`src/rtl/alu_result_tx_if.sv`:
```
// Request/response and serial-line bundle between the ALU datapath and the result transmitter.
// The master drives the request; the slave (alu_result_tx) drives the status and the UART line.
interface alu_result_tx_if #(
    parameter int unsigned N = 16
);
    logic         start;
    logic [N-1:0] result;
    logic [4:0]   flags;
    logic         ready;
    logic         done;
    logic         tx;

    modport master (
        output start,
        output result,
        output flags,
        input  ready,
        input  done,
        input  tx
    );

    modport slave (
        input  start,
        input  result,
        input  flags,
        output ready,
        output done,
        output tx
    );
endinterface

```
`src/rtl/alu_result_tx.sv`:
```
// Sends {flags} and a 16-bit ALU result as three back-to-back 8N1 UART bytes:
// {3'b000, flags}, result[15:8], result[7:0].
module alu_result_tx #(
    parameter int unsigned N            = 16,
    parameter int unsigned CLKS_PER_BIT = 868
) (
    input logic            clk,
    input logic            rst,
    alu_result_tx_if.slave bus
);

    localparam int unsigned CntW = (CLKS_PER_BIT > 1) ? $clog2(CLKS_PER_BIT) : 1;
    localparam logic [CntW-1:0] BaudLast = CntW'(CLKS_PER_BIT - 1);

    typedef enum logic [1:0] {
        StIdle,
        StStart,
        StData,
        StStop
    } state_e;

    state_e          state_q;
    logic [CntW-1:0] baud_q;
    logic [2:0]      bit_q;
    logic [1:0]      byte_q;
    logic [N+4:0]    hold_q;
    logic            tx_q;
    logic            done_q;

    logic [7:0] cur_byte;
    logic       baud_end;
    logic [2:0] bit_nxt;

    assign baud_end = (baud_q == BaudLast);
    assign bit_nxt  = bit_q + 3'd1;

    // Frame layout assumes N == 16: byte1/byte2 are the two halves of the result.
    always_comb begin
        cur_byte = hold_q[7:0];
        case (byte_q)
            2'd0:    cur_byte = {3'b000, hold_q[N+4:N]};
            2'd1:    cur_byte = hold_q[15:8];
            default: cur_byte = hold_q[7:0];
        endcase
    end

    always_ff @(posedge clk) begin
        if (rst) begin
            state_q <= StIdle;
            baud_q  <= '0;
            bit_q   <= '0;
            byte_q  <= '0;
            hold_q  <= '0;
            tx_q    <= 1'b1;
            done_q  <= 1'b0;
        end else begin
            done_q <= 1'b0;
            case (state_q)
                StIdle: begin
                    tx_q <= 1'b1;
                    if (bus.start) begin
                        hold_q  <= {bus.flags, bus.result};
                        baud_q  <= '0;
                        bit_q   <= '0;
                        byte_q  <= '0;
                        tx_q    <= 1'b0;
                        state_q <= StStart;
                    end
                end
                StStart: begin
                    if (baud_end) begin
                        baud_q  <= '0;
                        bit_q   <= '0;
                        tx_q    <= cur_byte[0];
                        state_q <= StData;
                    end else begin
                        baud_q <= baud_q + 1'b1;
                    end
                end
                StData: begin
                    if (baud_end) begin
                        baud_q <= '0;
                        if (bit_q == 3'd7) begin
                            tx_q    <= 1'b1;
                            state_q <= StStop;
                        end else begin
                            bit_q <= bit_nxt;
                            tx_q  <= cur_byte[bit_nxt];
                        end
                    end else begin
                        baud_q <= baud_q + 1'b1;
                    end
                end
                StStop: begin
                    if (baud_end) begin
                        baud_q <= '0;
                        bit_q  <= '0;
                        if (byte_q == 2'd2) begin
                            byte_q  <= '0;
                            tx_q    <= 1'b1;
                            done_q  <= 1'b1;
                            state_q <= StIdle;
                        end else begin
                            // Next start bit follows the stop bit with no idle gap.
                            byte_q  <= byte_q + 2'd1;
                            tx_q    <= 1'b0;
                            state_q <= StStart;
                        end
                    end else begin
                        baud_q <= baud_q + 1'b1;
                    end
                end
                default: begin
                    tx_q    <= 1'b1;
                    state_q <= StIdle;
                end
            endcase
        end
    end

    assign bus.ready = (state_q == StIdle);
    assign bus.done  = done_q;
    assign bus.tx    = tx_q;

endmodule

```
`src/flat_wrapper.sv`:
```
// flat-port wrapper written by rule: the top's interface ports become plain ports
module alu_result_tx_flat 
#(
    parameter int unsigned N            = 16,
    parameter int unsigned CLKS_PER_BIT = 868
)
  (clk, rst, bus_start, bus_result, bus_flags, bus_ready, bus_done, bus_tx);
  alu_result_tx_if #(.N(N)) bus_i ();
  input logic clk;
  input logic rst;
  input wire logic [$bits(bus_i.start)-1:0] bus_start;
  input wire logic [$bits(bus_i.result)-1:0] bus_result;
  input wire logic [$bits(bus_i.flags)-1:0] bus_flags;
  output wire logic [$bits(bus_i.ready)-1:0] bus_ready;
  output wire logic [$bits(bus_i.done)-1:0] bus_done;
  output wire logic [$bits(bus_i.tx)-1:0] bus_tx;
  assign bus_i.start = bus_start;
  assign bus_i.result = bus_result;
  assign bus_i.flags = bus_flags;
  assign bus_ready = bus_i.ready;
  assign bus_done = bus_i.done;
  assign bus_tx = bus_i.tx;
  alu_result_tx #(.N(N), .CLKS_PER_BIT(CLKS_PER_BIT)) u_core (.clk(clk), .rst(rst), .bus(bus_i));
endmodule
```
`config.mk`:
```
export PLATFORM = asap7
export DESIGN_NAME = alu_result_tx_flat
export DESIGN_NICKNAME = d
export VERILOG_FILES = /design/src/rtl/alu_result_tx_if.sv /design/src/rtl/alu_result_tx.sv /design/src/flat_wrapper.sv
export SDC_FILE = /design/constraint.sdc
export NUM_CORES = 1
export LEC_CHECK = 0
export BUFFER_PORTS_ARGS = -buffer_cell BUFx2_ASAP7_75t_R
export CAP_MARGIN = 20
export CORE_MARGIN = 3
export CORE_UTILIZATION = 30
export CORNER = BC
export DETAILED_ROUTE_END_ITERATION = 7
export PLACE_DENSITY = 0.5
export SYNTH_ARGS = -nofsm -noshare
export SYNTH_HDL_FRONTEND = slang
export SYNTH_SLANG_ARGS = --single-unit
```
`constraint.sdc`:
```
# times in ps, capacitances in fF
create_clock -name clk -period 210 [get_ports clk]
set_input_delay 21 -clock clk [delete_from_list [all_inputs] [get_ports clk]]
set_output_delay 21 -clock clk [all_outputs]
set_load 1 [all_outputs]
```
`asap7_excerpts/config.mk`:
```
# From asap7/config.mk (excerpt)
# The design's config.mk overrides what is set with ?=.
export DONT_USE_CELLS          = *x1p*_ASAP7* *xp*_ASAP7*
export DONT_USE_CELLS          += SDF* ICG*
export IO_PLACER_H             ?= M4
export IO_PLACER_V             ?= M5
export PLACE_DENSITY ?= 0.60
export MIN_ROUTING_LAYER       ?= M2
export MIN_CLK_ROUTING_LAYER   ?= M4
export MAX_ROUTING_LAYER       ?= M7
```
`asap7_excerpts/tech.lef`:
```
# From asap7/lef/asap7_tech_1x_201209.lef (excerpt)
LAYER M1
  TYPE ROUTING ;
  DIRECTION VERTICAL ;
  PITCH 0.036 ;
  WIDTH 0.018 ;
END M1
LAYER M2
  TYPE ROUTING ;
  DIRECTION HORIZONTAL ;
  WIDTH 0.018 ;
  PITCH 0.045 0.036 ;
END M2
LAYER M3
  TYPE ROUTING ;
  DIRECTION VERTICAL ;
  PITCH 0.036 ;
  WIDTH 0.018 ;
END M3
LAYER M4
  TYPE ROUTING ;
  DIRECTION HORIZONTAL ;
  PITCH 0.048 ;
  WIDTH 0.024 ;
END M4
LAYER M5
  TYPE ROUTING ;
  DIRECTION VERTICAL ;
  PITCH 0.048 ;
  WIDTH 0.024 ;
END M5
LAYER M6
  TYPE ROUTING ;
  DIRECTION HORIZONTAL ;
  PITCH 0.064 ;
  WIDTH 0.032 ;
END M6
LAYER M7
  TYPE ROUTING ;
  DIRECTION VERTICAL ;
  PITCH 0.064 ;
  WIDTH 0.032 ;
  TYPE ROUTING ;
  DIRECTION VERTICAL ;
END M7
# From asap7/lef/asap7sc7p5t_28_R_1x_220121a.lef (excerpt)
SITE asap7sc7p5t
  CLASS CORE ;
  SIZE 0.054 BY 0.270 ;
END asap7sc7p5t
```
`asap7_excerpts/setRC.tcl`:
```
# From asap7/setRC.tcl (excerpt)
# Resistance in kohm and capacitance in fF, per um of wire. Final timing uses extracted values instead.
set_layer_rc -layer M2 -resistance 4.62311E-02 -capacitance 1.84542E-01
set_layer_rc -layer M3 -resistance 3.63251E-02 -capacitance 1.53955E-01
set_layer_rc -layer M4 -resistance 2.03083E-02 -capacitance 1.89434E-01
set_layer_rc -layer M5 -resistance 1.93005E-02 -capacitance 1.71593E-01
set_layer_rc -layer M6 -resistance 1.18619E-02 -capacitance 1.76146E-01
set_layer_rc -layer M7 -resistance 1.25311E-02 -capacitance 1.47030E-01
set_wire_rc -signal -resistance 3.23151E-02 -capacitance 1.73323E-01
set_wire_rc -clock -resistance 5.13971E-02 -capacitance 1.44549E-01
```
`asap7_excerpts/cells.lib`:
```
/* Parts of the Liberty data used for synthesis and timing (excerpt, values as in the source).
   Cells: for some kinds of gate, the type with the most total area after synthesis (run 1). Some
   cells of the worst setup path after synthesis (run 1) are included. Delay tables are given for
   some arcs of that path, cut to the rows and columns near its slews and loads. Further tables are
   examples, with their first few index points only. Units and nominal conditions, the same in each
   file, are given once. Everything else is left out. */
/* asap7/lib/NLDM/asap7sc7p5t_INVBUF_RVT_FF_nldm_220122.lib.gz */
library (asap7sc7p5t_INVBUF_RVT_FF_nldm_211120) {
  delay_model : table_lookup;
  capacitive_load_unit (1,ff);
  leakage_power_unit : "1pW";
  time_unit : "1ps";
  voltage_unit : "1V";
  nom_temperature : 0;
  nom_voltage : 0.77;
  operating_conditions (PVT_0P77V_0C) {
    process : 1;
    temperature : 0;
    voltage : 0.77;
  }
  lu_table_template (delay_template_7x7_x1) {
    variable_1 : input_net_transition;
    variable_2 : total_output_net_capacitance;
  }
  cell (BUFx6f_ASAP7_75t_R) {
    area : 0.1458;
    pin (Y) {
      direction : output;
      function : "A";
      timing () {
        related_pin : "A";
        timing_sense : positive_unate;
        timing_type : combinational;
        cell_fall (delay_template_7x7_x1) {
          index_1 ("10, 20, 40");
          index_2 ("2.88, 5.76");
          values ( \
            "13.3651, 14.9841", \
            "16.4406, 18.0847", \
            "20.8547, 22.59" \
          );
        }
      }
    }
    pin (A) {
      direction : input;
      capacitance : 1.33316;
    }
  }
}
/* asap7/lib/NLDM/asap7sc7p5t_OA_RVT_FF_nldm_211120.lib.gz */
library (asap7sc7p5t_OA_RVT_FF_nldm_211120) {
  cell (OA211x2_ASAP7_75t_R) {
    area : 0.11664;
    leakage_power () {
      value : 109.87;
    }
    pin (Y) {
      direction : output;
      function : "(A1 * B * C) + (A2 * B * C)";
    }
    pin (A1) {
      direction : input;
      capacitance : 0.541166;
    }
    pin (A2) {
      direction : input;
      capacitance : 0.570419;
    }
    pin (B) {
      direction : input;
      capacitance : 0.437017;
    }
    pin (C) {
      direction : input;
      capacitance : 0.447261;
    }
  }
}
/* asap7/lib/NLDM/asap7sc7p5t_SIMPLE_RVT_FF_nldm_211120.lib.gz */
library (asap7sc7p5t_SIMPLE_RVT_FF_nldm_250407) {
  lu_table_template (delay_template_7x7) {
    variable_1 : input_net_transition;
    variable_2 : total_output_net_capacitance;
  }
  cell (AND3x2_ASAP7_75t_R) {
    area : 0.10206;
    pin (Y) {
      direction : output;
      function : "(A * B * C)";
      timing () {
        related_pin : "C";
        timing_sense : positive_unate;
        timing_type : combinational;
        cell_rise (delay_template_7x7) {
          index_1 ("5, 10, 20");
          index_2 ("1.44, 2.88, 5.76");
          values ( \
            "20.8595, 23.7911, 28.6501", \
            "21.5565, 24.4839, 29.3456", \
            "22.8341, 25.763, 30.6164" \
          );
        }
      }
    }
    pin (A) {
      direction : input;
      capacitance : 0.654126;
    }
    pin (B) {
      direction : input;
      capacitance : 0.612335;
    }
    pin (C) {
      direction : input;
      capacitance : 0.645518;
    }
  }
  cell (NAND2x1_ASAP7_75t_R) {
    area : 0.08748;
    cell_leakage_power : 73.0228;
    leakage_power () {
      value : 73.0228;
    }
    pin (Y) {
      direction : output;
      function : "(!A) + (!B)";
    }
    pin (A) {
      direction : input;
      capacitance : 1.07898;
    }
    pin (B) {
      direction : input;
      capacitance : 1.08055;
    }
  }
  cell (NOR2x1_ASAP7_75t_R) {
    area : 0.08748;
    cell_leakage_power : 45.8729;
    leakage_power () {
      value : 45.8729;
    }
    pin (Y) {
      direction : output;
      function : "(!A * !B)";
    }
    pin (A) {
      direction : input;
      capacitance : 1.08944;
    }
    pin (B) {
      direction : input;
      capacitance : 1.10419;
    }
  }
  cell (OR4x1_ASAP7_75t_R) {
    area : 0.10206;
    pin (Y) {
      direction : output;
      function : "(A) + (B) + (C) + (D)";
      timing () {
        related_pin : "D";
        timing_sense : positive_unate;
        timing_type : combinational;
        cell_fall (delay_template_7x7) {
          index_1 ("20, 40");
          index_2 ("1.44, 2.88");
          values ( \
            "30.6621, 35.3639", \
            "33.0999, 37.8695" \
          );
        }
      }
    }
    pin (A) {
      direction : input;
      capacitance : 0.65693;
    }
    pin (B) {
      direction : input;
      capacitance : 0.613645;
    }
    pin (C) {
      direction : input;
      capacitance : 0.612334;
    }
    pin (D) {
      direction : input;
      capacitance : 0.630443;
    }
  }
  cell (XOR2x2_ASAP7_75t_R) {
    area : 0.16038;
    pin (Y) {
      direction : output;
      function : "(A * !B) + (!A * B)";
      timing () {
        related_pin : "B";
        timing_sense : non_unate;
        timing_type : combinational;
        cell_rise (delay_template_7x7) {
          index_1 ("5, 10, 20");
          index_2 ("1.44, 2.88, 5.76");
          values ( \
            "23.7563, 26.3745, 30.8549", \
            "25.3921, 28.0178, 32.4869", \
            "28.3523, 30.9757, 35.4471" \
          );
        }
      }
    }
    pin (A) {
      direction : input;
      capacitance : 0.995826;
    }
    pin (B) {
      direction : input;
      capacitance : 1.08174;
    }
  }
}
/* asap7/lib/NLDM/asap7sc7p5t_SEQ_RVT_FF_nldm_220123.lib */
library (asap7sc7p5t_SEQ_RVT_FF_nldm_220123) {
  lu_table_template (delay_template_7x7) {
    variable_1 : input_net_transition;
    variable_2 : total_output_net_capacitance;
  }
  power_lut_template (passive_power_template_7x1) {
    variable_1 : input_transition_time;
  }
  cell (DFFHQNx1_ASAP7_75t_R) {
    area : 0.2916;
    leakage_power () {
      value : 150.698;
    }
    pin (QN) {
      direction : output;
      function : "IQN";
      timing () {
        related_pin : "CLK";
        timing_sense : non_unate;
        timing_type : rising_edge;
        cell_fall (delay_template_7x7) {
          index_1 ("5, 10, 20");
          index_2 ("0.72, 1.44, 2.88");
          values ( \
            "32.221, 35.789, 41.5655", \
            "33.746, 37.3171, 43.095", \
            "36.461, 40.0331, 45.8049" \
          );
        }
      }
    }
    pin (CLK) {
      direction : input;
      capacitance : 0.52201;
      internal_power () {
        when : "(!D * !QN)";
        fall_power (passive_power_template_7x1) {
          index_1 ("5, 10, 20");
          values ( \
            "0.729938, 0.724046, 0.718802" \
          );
        }
      }
    }
    pin (D) {
      direction : input;
      capacitance : 0.62135;
    }
    ff (IQN,IQNN) {
      clocked_on : "CLK";
      next_state : "!D";
    }
  }
}
```
==> Yosys cells after proc, flatten, opt, wreduce, memory -nomap -nowiden <==
Index checks and enable logic that the tools add are counted.
{ "totals": {"out_inout_bits": 3, "reg_bits": 40} }
{ "op_classes": {"muxes": 29, "n_bitwise": 2, "n_reduce_logical": 11, "eq_ne": 14, "order_cmp": 1, "addsub": 3} }
{ "ops": {"columns": ["cell", "n"], "rows": [
  ["10-bit two-way mux", 2],
  ["10-bit case mux with 2 select lines", 1],
  ["2-bit two-way mux", 8],
  ["8-bit case mux with 2 select lines", 1],
  ["3-bit two-way mux", 4],
  ["10-bit by 1-bit adder with 10-bit output (second input constant)", 1],
  ["10-bit == test (second input constant)", 1],
  ["2-bit by 1-bit != test with 1-bit output (second input constant)", 5],
  ["3-bit case mux with 3 select lines", 1],
  ["1-bit two-way mux", 8],
  ["2-bit case mux with 4 select lines", 1],
  ["2-bit == test (second input constant)", 3],
  ["3-bit AND reduction", 2],
  ["3-bit OR reduction", 2],
  ["5-bit AND reduction", 1],
  ["2-bit by 1-bit == test with 1-bit output (second input constant)", 2],
  ["2-bit logical NOT", 2],
  ["3-bit by 4-bit < comparator with 1-bit output (second input constant)", 1],
  ["2-bit != test (second input constant)", 2],
  ["1-bit case mux with 4 select lines", 1],
  ["2-bit case mux with 2 select lines", 1],
  ["4-bit AND reduction", 1],
  ["3-bit by 1-bit adder with 3-bit output (second input constant)", 1],
  ["1-bit binary-select mux with 3-bit select", 1],
  ["6 further kinds", 7]
]} }

==> Logic depth before layout (Yosys ltp) <==
Gate-level depths: netlist (run 1).
{ "logic_depth": {"ltp_word": 7, "ltp_mapped": 8, "ltp_nobuf": 7} }

==> Least setup slack after synthesis (run 1) <==
OpenSTA, ideal clock, no wires.
{ "synth_path": {"path_type": "register to register", "startpoint": "register u_core.baud_q[0]", "endpoint": "register u_core.baud_q[9]", "n_path_buf": 1, "synth_period_minus_slack_ps": 224.1, "arrival_ps": 208.9, "stages_incl_launch_ff": 8, "setup_ps": 15.2, "setup_slack_ps": -14.1, "path_cell_list": "DFFHQNx1 -> BUFx6f -> OR4x2 -> OR4x1 -> OR3x1 -> OR2x2 -> XOR2x2 -> AND3x2"} }
{ "synth_via": {"elab_chain_cells": 3, "word_cells_on_any_way": 4, "classes_between": "1 x add/sub; 1 x eq/ne; 2 x mux"} }
{ "synth_rtl": {"columns": ["item", "line", "source"], "rows": [
  ["start, declared", "alu_result_tx.sv:23", "logic [CntW-1:0] baud_q;"],
  ["start signal, assigned", "alu_result_tx.sv:77", "baud_q <= baud_q + 1'b1;"],
  ["start signal, assigned", "alu_result_tx.sv:91", "baud_q <= baud_q + 1'b1;"],
  ["start signal, assigned", "alu_result_tx.sv:110", "baud_q <= baud_q + 1'b1;"],
  ["10-bit by 1-bit adder with 10-bit output or 10-bit == test (tied branches)", null, null],
  ["10-bit two-way mux *", "alu_result_tx.sv:71, alu_result_tx.sv:81, alu_result_tx.sv:95", null],
  ["10-bit case mux with 2 select lines *", "alu_result_tx.sv:58", "case (state_q)"]
]} }
Mark *: on every way between the ends. The rest lies on a longest branch, timed or not.
A chain may end at the register's enable or synchronous reset.

==> Worst setup path in the final report (run 1) <==
{ "layout_path": {"startpoint": "register u_core.baud_q[2]", "endpoint": "register u_core.byte_q[1]"} }
{ "layout_via": {"elab_chain_cells": 3} }
{ "layout_rtl": {"columns": ["item", "line", "source"], "rows": [
  ["10-bit == test", "alu_result_tx.sv:34", "assign baud_end = (baud_q == BaudLast);"],
  ["2-bit by 1-bit != test with 1-bit output (no source line)", null, null],
  ["3-bit AND reduction (no source line)", null, null],
  ["end signal, assigned", "alu_result_tx.sv:105", "byte_q <= byte_q + 2'd1;"],
  ["end, declared", "alu_result_tx.sv:25", "logic [1:0] byte_q;"]
]} }
No other way between the ends.

==> Use of the excerpt's cells after synthesis (run 1) <==
{ "synth_cell_usage": {"columns": ["cell_type", "n", "area_um2"], "rows": [
  ["DFFHQNx1", 40, 11.664],
  ["OA211x2", 33, 3.849],
  ["NAND2x1", 35, 3.062],
  ["NOR2x1", 15, 1.312],
  ["OR4x1", 7, 0.714],
  ["XOR2x2", 1, 0.160],
  ["BUFx6f", 1, 0.146],
  ["AND3x2", 1, 0.102],
  ["types not in the excerpt (20)", 106, 9.069],
  ["all cells", 239, 30.079]
]} }

==> Slew, load and delay along the worst setup path after synthesis (run 1) <==
OpenSTA, ideal clock, no wires.
{ "synth_launch": {"path_type": "register to register", "launch_clock_arrival_ps": 0.0} }
{ "synth_arcs": {"columns": ["cell_type", "pins", "edges", "in_slew_ps", "fanout", "load_fF", "cell_delay_ps", "out_arrival_ps"], "rows": [
  ["DFFHQNx1", "CLK->QN", "rise->fall", 0.0, 1, 1.33, 33.7, 33.7],
  ["BUFx6f", "A->Y", "fall->fall", 16.7, 7, 5.75, 17.0, 50.8],
  ["OR4x2", "D->Y", "fall->fall", 8.5, 6, 4.74, 38.8, 89.6],
  ["OR4x1", "D->Y", "fall->fall", 20.9, 3, 1.93, 32.4, 121.9],
  ["OR3x1", "C->Y", "fall->fall", 16.3, 2, 1.65, 24.9, 146.8],
  ["OR2x2", "B->Y", "fall->fall", 13.2, 2, 1.68, 19.1, 165.9],
  ["XOR2x2", "B->Y", "fall->rise", 8.8, 1, 0.65, 23.5, 189.5],
  ["AND3x2", "C->Y", "rise->rise", 6.7, 1, 0.62, 19.4, 208.9]
]} }
{ "synth_capture": {"arrival_ps": 208.9, "required_ps": 194.8, "setup_slack_ps": -14.1} }

==> reports/results.txt, run 1 <==
CTS Buf Count: 5
Share of the synthesized area in the top cell type: 38.78%
Crit Path Category: register to register
Share of cells above drive strength 1: 44.14%
WP buf/inv: 1
Cell chain of the critical path: BUFx3 -> NAND2x1 -> OR5x1 -> OR4x1 -> OR3x1 -> OA21x2 -> NOR2x1
Slowest-stage cell, CP: OR5x1
Sequential area share after synthesis: 38.78%
Placer Congestion: 0.5097
Final count of negative-setup-slack endpoints: 0
Total power: 0.0005889 W
Pwr dens: 16,240 mW/mm^2
Syn_area_per_cell: 0.1259 sq um
Slowest stage delay, CP: 44 ps
Post_cts resized: 0
Synth top cells by count: DFFHQNx1 (40), NAND2x1 (35), OA211x2 (33)
Via density: 6.091
Inst Count DP: 333
Most common cell in the synthesized netlist: DFFHQNx1
Area of the core: 96.58 sq um
Crit. path cell count: 7
# clock sinks: 40
Top delay family on crit path: simple AND/OR/NAND/NOR gates
Clock skew: 4.388 ps
Period minus WS final: 204.6 ps
Design Area, Final: 36.26 sq um
Slew headroom: 82.77%
Hold/Removal Path Class: input pin to register
M3 Usage GRT: 5.234%
DR iter-0 viols: 49
Hold slack: 1.800 ps
Max H-tree Level: 2
Critical Path RT: 241 ps
Status: finished clean
First-pass DRT Iterations: 4
Lkg Pwr: 22.27 nW
Gr usage total: 2.912%
Die X: 16.01 um
Largest net degree at the start of global routing: 31
Clock root cell: BUFx2
Fill cells: 483
Final HPWL DP: 459.2 um
Via count: 2,205
R2R depth: 7
Slew Limit Fails: 0
Synthesis-to-finish area growth: 20.55%
Max Fclk: 4888 MHz
Global-route wire length before repair: 995 um
Dpl cell area: 34.07 sq um
Final Hold Viols: 0
CTS tree: built
Slew @ Worst Pin: 55.13 ps
CP arrival: 235 ps
Number of synthesized register bits: 40
DRC: 0
RSZ-0062 raised after global routing: false
Post-Route Utilization: 37.55%
Die area: 256.4 sq um
GR Util M4: 1.440%
Primary FF master, synth: DFFHQNx1
Nets: 313
Vias in the first global route: 2,090
Synth area leader: DFFHQNx1
Mapped Nets: 263
GRT busiest layer: M2
Synth top area cells: DFFHQNx1 (39%), OA211x2 (13%), NAND2x1 (10%)
Antenna viol nets, final: 0
Num rows: 36
Count of cell types in the netlist: 28
Startpoint Class: register
DRT Wirelength: 620 um
Initial Util: 31.14%
Crit Path Max Fanout: 4
Max clock buf depth: 2
Die Ht: 16.01 um
Synth warn: 1
Hold Crit Depth: 2
M2 GRT Util: 6.094%
Clk Latency, worst-skew pair: 41 ps
Clock Pin Slew Worst Setup and Hold Paths: 30 ps
IO Count: 27
Area of the mapped netlist: 30.08 sq um
Gr ovfl total: 0
Fin cells: 362
Max Cap Viol: 0
PortBufs: 26
CTS hold repair buffers: 21
Wirelength per Cell: 1.713 um
Asr flop ratio synth: 0%
Critical Path End Type: register
Ant diodes: 0
Syn Inst Count: 239
Worst vdd ir: 4.120 mV
Setup Fix Bufs, Post-CTS: 0
Fin crit share: 97.41%
==> worst register-to-register path: cells and delay by family, from the launching register on <==
| kind | cells | stage delay [ps] |
|---|---|---|
| AO/OA/AOI/OAI | 1 | 13 |
| flip-flops | 1 | 43 |
| AND/OR/NAND/NOR | 5 | 120 |
| buffers and inverters | 1 | 18 |
==> flip-flops by register name, summed over array words and instances, names as in the netlist <==
register / flops
u_core.byte_q: 2
u_core.baud_q: 10
u_core.state_q: 2
u_core.hold_q: 21
u_core.bus.done: 1
u_core.bus.tx: 1
u_core.bit_q: 3
==> through the flow <==
| step | setup slack, ps | setup TNS [ps] |
|---|---|---|
| floorplan | -10.28 | -10.28 |
| global placement | 10.01 | 0 |
| detailed placement | 9.008 | 0 |
| CTS | 7.915 | 0 |
| global route | 3.437 | 0 |
| finish | 5.433 | 0 |
==> cell type report <==
class | count | area, sq um | share of cell area (%)
Multi-Input combinational cell | 160 | 16.13 | 44.47
Sequential cell | 40 | 11.66 | 32.17
Timing Repair Buffer | 60 | 4.739 | 13.07
Tap cell | 72 | 2.100 | 5.790
Inverter | 22 | 0.9769 | 2.694
Clock buffer | 6 | 0.4811 | 1.327
Clock inverter | 2 | 0.1750 | 0.4825
==> cells in the final DEF (no fill, tap or decap), drive strengths merged <==
| cell type | Yosys | routed |
|---|---|---|
| OA211 | 33 | 33 |
| OR5 | 2 | 2 |
| OA31 | 1 | 1 |
| NAND2 | 36 | 36 |
| AND4 | 1 | 1 |
| OAI22 | 1 | 1 |
| AOI21 | 3 | 3 |
| OA21 | 13 | 13 |
| OR3 | 13 | 13 |
| AND3 | 5 | 5 |
| OR4 | 8 | 8 |
| AO221 | 2 | 2 |
| DFFHQN | 40 | 40 |
| XNOR2 | 1 | 1 |
| BUF | 17 | 66 |
| OAI21 | 4 | 4 |
| NOR2 | 15 | 15 |
| OR2 | 5 | 5 |
| AO32 | 1 | 1 |
| INV | 22 | 24 |
| XOR2 | 1 | 1 |
| AO21 | 14 | 14 |
| AND2 | 1 | 1 |
==> cells by family (layout without fill, tap and decap cells) <==
kind of cell	count (synthesis)	count (layout)	share of synthesized area (%)
AOI/OAI and AO/OA	72	72	26.56
xor gates and xnor gates	2	2	1.066
buffers and inverters	39	90	7.610
DFF	40	40	38.78
and+or+nand+nor	86	86	25.98
==> final timing paths <==
| check | slack, ps | end | start |
|---|---|---|---|
| hold reg to reg | 50 | u_core.baud_q[8] | u_core.baud_q[8] |
| hold / removal | 2 | u_core.baud_q[7] | rst |
| setup reg to reg | 5 | u_core.byte_q[1] | u_core.baud_q[2] |
| setup / recovery | 5 | u_core.byte_q[1] | u_core.baud_q[2] |
==> metal layers <==
| metal | vias up | share of wire [%] | routed length, um |
|---|---|---|---|
| M1 | 932 | - | - |
| M2 | 1190 | 40 | 251 |
| M3 | 67 | 44 | 275 |
| M4 | 16 | 8.9 | 55 |
| M5 | 0 | 6.0 | 37 |
| M6 | 0 | 0 | 0 |
| M7 | - | 0 | 0 |
==> power by group <==
part	switching, W	internal [W]	leakage (nW)
clock network	0.000105	0.0000509	0.435
registers	0.0000120	0.000306	6.47
logic	0.0000523	0.0000625	15.4
Power figures use the tool's default switching activity.
==> run 2, diff against run 1 <==
--- a/config.mk
+++ b/config.mk
@@ -6,7 +6,7 @@
 export NUM_CORES = 1
 export LEC_CHECK = 0
 export BUFFER_PORTS_ARGS = -buffer_cell BUFx2_ASAP7_75t_R
-export CAP_MARGIN = 20
+export CAP_MARGIN = 30
 export CORE_MARGIN = 3
 export CORE_UTILIZATION = 30
 export CORNER = BC
==> constraint.sdc (replaced) <==
# times in ps, capacitances in fF
create_clock -name clk -period 210 [get_ports clk]
set_input_delay 52.5 -clock clk [delete_from_list [all_inputs] [get_ports clk]]
set_output_delay 52.5 -clock clk [all_outputs]
set_load 1 [all_outputs]
==> run 2 against run 1 <==
Against the previous run: non-clock buffer count decreased by 18; design area is 1.4% lower; sequential cell count is the same; sequential power barely moved; cell count shrank 5.0%; power increased by 20%; worst setup slack improved by 3.0 ps; clock power up 78%; sequential share of layout area is 0.45 points higher; critical endpoint is now u_core.baud_q[9]; largest cell class unchanged; highest routed layer unchanged.
==> reports/results.txt, run 2 (synthesis gave the netlist of run 1 again) <==
Status: finished clean (unchanged)
Critical Path RT: 243 ps (was 241 ps)
Max H-tree Level: 2 (unchanged)
Slowest-stage cell, CP: DFFHQNx1 (was OR5x1)
Crit Path Max Fanout: 3 (was 4)
Crit Path Category: register to register (unchanged)
Die X: 16.01 um (unchanged)
Nets: 295 (was 313)
Die area: 256.4 sq um (unchanged)
Fin crit share: 95.98% (was 97.41%)
Pre-CTS setup slack: 8.791 ps (was 9.008 ps)
Largest net degree at the start of global routing: 29 (was 31)
Clock Pin Slew Worst Setup and Hold Paths: 31 ps (was 30 ps)
Lkg Pwr: 22.50 nW (was 22.27 nW)
Post-route M2 wirelength: 254 um (was 251 um)
Placer Congestion: 0.5123 (was 0.5097)
Startpoint Class: register (unchanged)
Final HPWL DP: 477.3 um (was 459.2 um)
TNS Setup: 0 ps (unchanged)
Cell chain of the critical path: OR4x2 -> OR4x1 -> OR3x1 -> OR2x2 -> XOR2x2 -> AND3x2 (was BUFx3 -> NAND2x1 -> OR5x1 -> OR4x1 -> OR3x1 -> OA21x2 -> NOR2x1)
Slowest stage delay, CP: 42 ps (was 44 ps)
CTS Buf Count: 5 (unchanged)
Commonest non-fill, non-tap cells in the layout: DFFHQNx1 (40), NAND2x1 (35), OA211x2 (33), BUFx2 (31), INVx1 (21) (was BUFx2 (52), DFFHQNx1 (40), NAND2x1 (35), OA211x2 (33), INVx1 (21))
Worst vdd ir: 4.060 mV (was 4.120 mV)
M3 routed WL: 289 um (was 275 um)
RSZ-0062 raised after global routing: false (unchanged)
PortBufs: 26 (unchanged)
Antenna viol nets, final: 0 (unchanged)
Setup slack, reg-to-reg: 8 ps (was 5 ps)
Period minus WS final: 201.6 ps (was 204.6 ps)
Share of cells above drive strength 1: 40.44% (was 44.14%)
DR iter-0 viols: 67 (was 49)
Commonest non-fill, non-tap cell in the layout: DFFHQNx1 (was BUFx2)
Routed wire length on M4: 57 um (was 55 um)
Gr usage total: 2.943% (was 2.912%)
Slew headroom: 83.64% (was 82.77%)
Area of the core: 96.58 sq um (unchanged)
Via density: 6.282 (was 6.091)
Startpoint of the worst hold path: bus_result[1] (was rst)
Pwr dens: 19,700 mW/mm^2 (was 16,240 mW/mm^2)
Num rows: 36 (unchanged)
Slew @ Worst Pin: 52.37 ps (was 55.13 ps)
Hold/Removal Path Class: input pin to register (unchanged)
Max clock buf depth: 2 (unchanged)
Clock root cell: BUFx2 (unchanged)
R2R Path Start: u_core.baud_q[0] (was u_core.baud_q[2])
CTS hold repair buffers: 0 (was 21)
Clk Latency, worst-skew pair: 41 ps (about the same)
Wirelength per Cell: 1.840 um (was 1.713 um)
Slew Limit Fails: 0 (unchanged)
CTS tree: built (unchanged)
Reg-to-Reg End: u_core.baud_q[9] (was u_core.byte_q[1])
Critical Path End Type: register (unchanged)
Gr ovfl total: 0 (unchanged)
Clock skew: 4.332 ps (was 4.388 ps)
DRT Wirelength: 633 um (was 620 um)
Hold Crit Depth: 2 (unchanged)
Initial Util: 31.14% (unchanged)
# clock sinks: 40 (unchanged)
Number of flip-flops in the largest register: 21 (unchanged)
Hold endpoint: u_core.hold_q[1] (was u_core.baud_q[7])
Ant diodes: 0 (unchanged)
Final Hold Viols: 0 (unchanged)
First-pass DRT Iterations: 3 (was 4)
Max Cap Viol: 0 (unchanged)
CP arrival: 235 ps (about the same)
R2R depth: 6 (was 7)
Synthesis-to-finish area growth: 18.90% (was 20.55%)
Setup ws final: 8.443 ps (was 5.433 ps)
DRC: 0 (unchanged)
Largest regs: u_core.hold_q (21), u_core.baud_q (10), u_core.bit_q (3) (unchanged)
Largest Register: u_core.hold_q (unchanged)
Die Ht: 16.01 um (unchanged)
Global-route wire length before repair: 992 um (was 995 um)
Via count: 2,161 (was 2,205)
Final count of negative-setup-slack endpoints: 0 (unchanged)
Max Fclk: 4961 MHz (was 4888 MHz)
IO Count: 27 (unchanged)
Vias in the first global route: 2,010 (was 2,090)
## run 2: layout make-up
class | count | area [sq um]
clock buffers | 8 | 1.356
inverters | 22 | 0.9914
well taps | 72 | 2.100
fillers | 505 | 60.81
multi-input cells | 160 | 16.13
repair buffers | 42 | 3.528
flip-flops and latches | 40 | 11.66
## run 2: worst max-delay path, delay by kind of cell, from the launching register on
kind	cells	cell delay (ps)
flops	1	42
simple gates	5	128
xor+xnor	1	24
## run 2: power by group
| part | leakage, nW | switching (W) | internal (W) |
|---|---|---|---|
| clock network | 1.22 | 0.000106 | 0.000170 |
| logic | 14.8 | 0.0000517 | 0.0000579 |
| registers | 6.47 | 0.0000120 | 0.000306 |
| total | 22.5 | 0.000170 | 0.000535 |
## run 2: what timing repair did
item	in CTS	in global routing
setup endpoints to repair	1	1
setup buffers	1	0
pin swaps	1	0
resized for setup	0	1
## run 2: per-layer routing
| layer | up-vias | global-route usage (%) | share of wire (%) |
|---|---|---|---|
| M4 | 18 | 1.560 | 9.0 |
| M5 | 0 | 1.356 | 5.1 |
| M1 | 896 | - | - |
| M2 | 1157 | 6.087 | 40 |
| M7 | - | 0 | 0 |
| M6 | 0 | 0 | 0 |
| M3 | 90 | 5.405 | 46 |
## run 2: through the flow
| step | instance area [sq um] | power (W) | utilization (%) | std cells | hold WS [ps] |
|---|---|---|---|---|---|
| floorplan | 30.08 | 0.0004147 | - | 239 | 47.30 |
| global placement | 34.39 | 0.0004386 | 35.61 | 336 | 49.26 |
| detailed placement | 34.39 | 0.0004385 | 35.61 | 336 | 48.47 |
| CTS | 35.75 | 0.0007077 | 37.02 | 344 | 27.41 |
| global route | 35.76 | 0.0007227 | 37.03 | 344 | 25.68 |
| finish | 35.76 | 0.0007046 | 37.03 | 344 | 28.47 |
## run 2: worst max path at each step
stage	from	endpoint	slack, ps	cells past startpoint
final	u_core.baud_q[0]	u_core.baud_q[9]	8	6
after global routing	u_core.baud_q[2]	u_core.byte_q[0]	3	7
after CTS	u_core.state_q[0]	bus_ready	5	3
after detailed placement	u_core.baud_q[2]	u_core.byte_q[1]	9	7
after global placement	u_core.baud_q[2]	u_core.byte_q[1]	9	7
after floorplan	u_core.baud_q[0]	u_core.baud_q[9]	-10	7
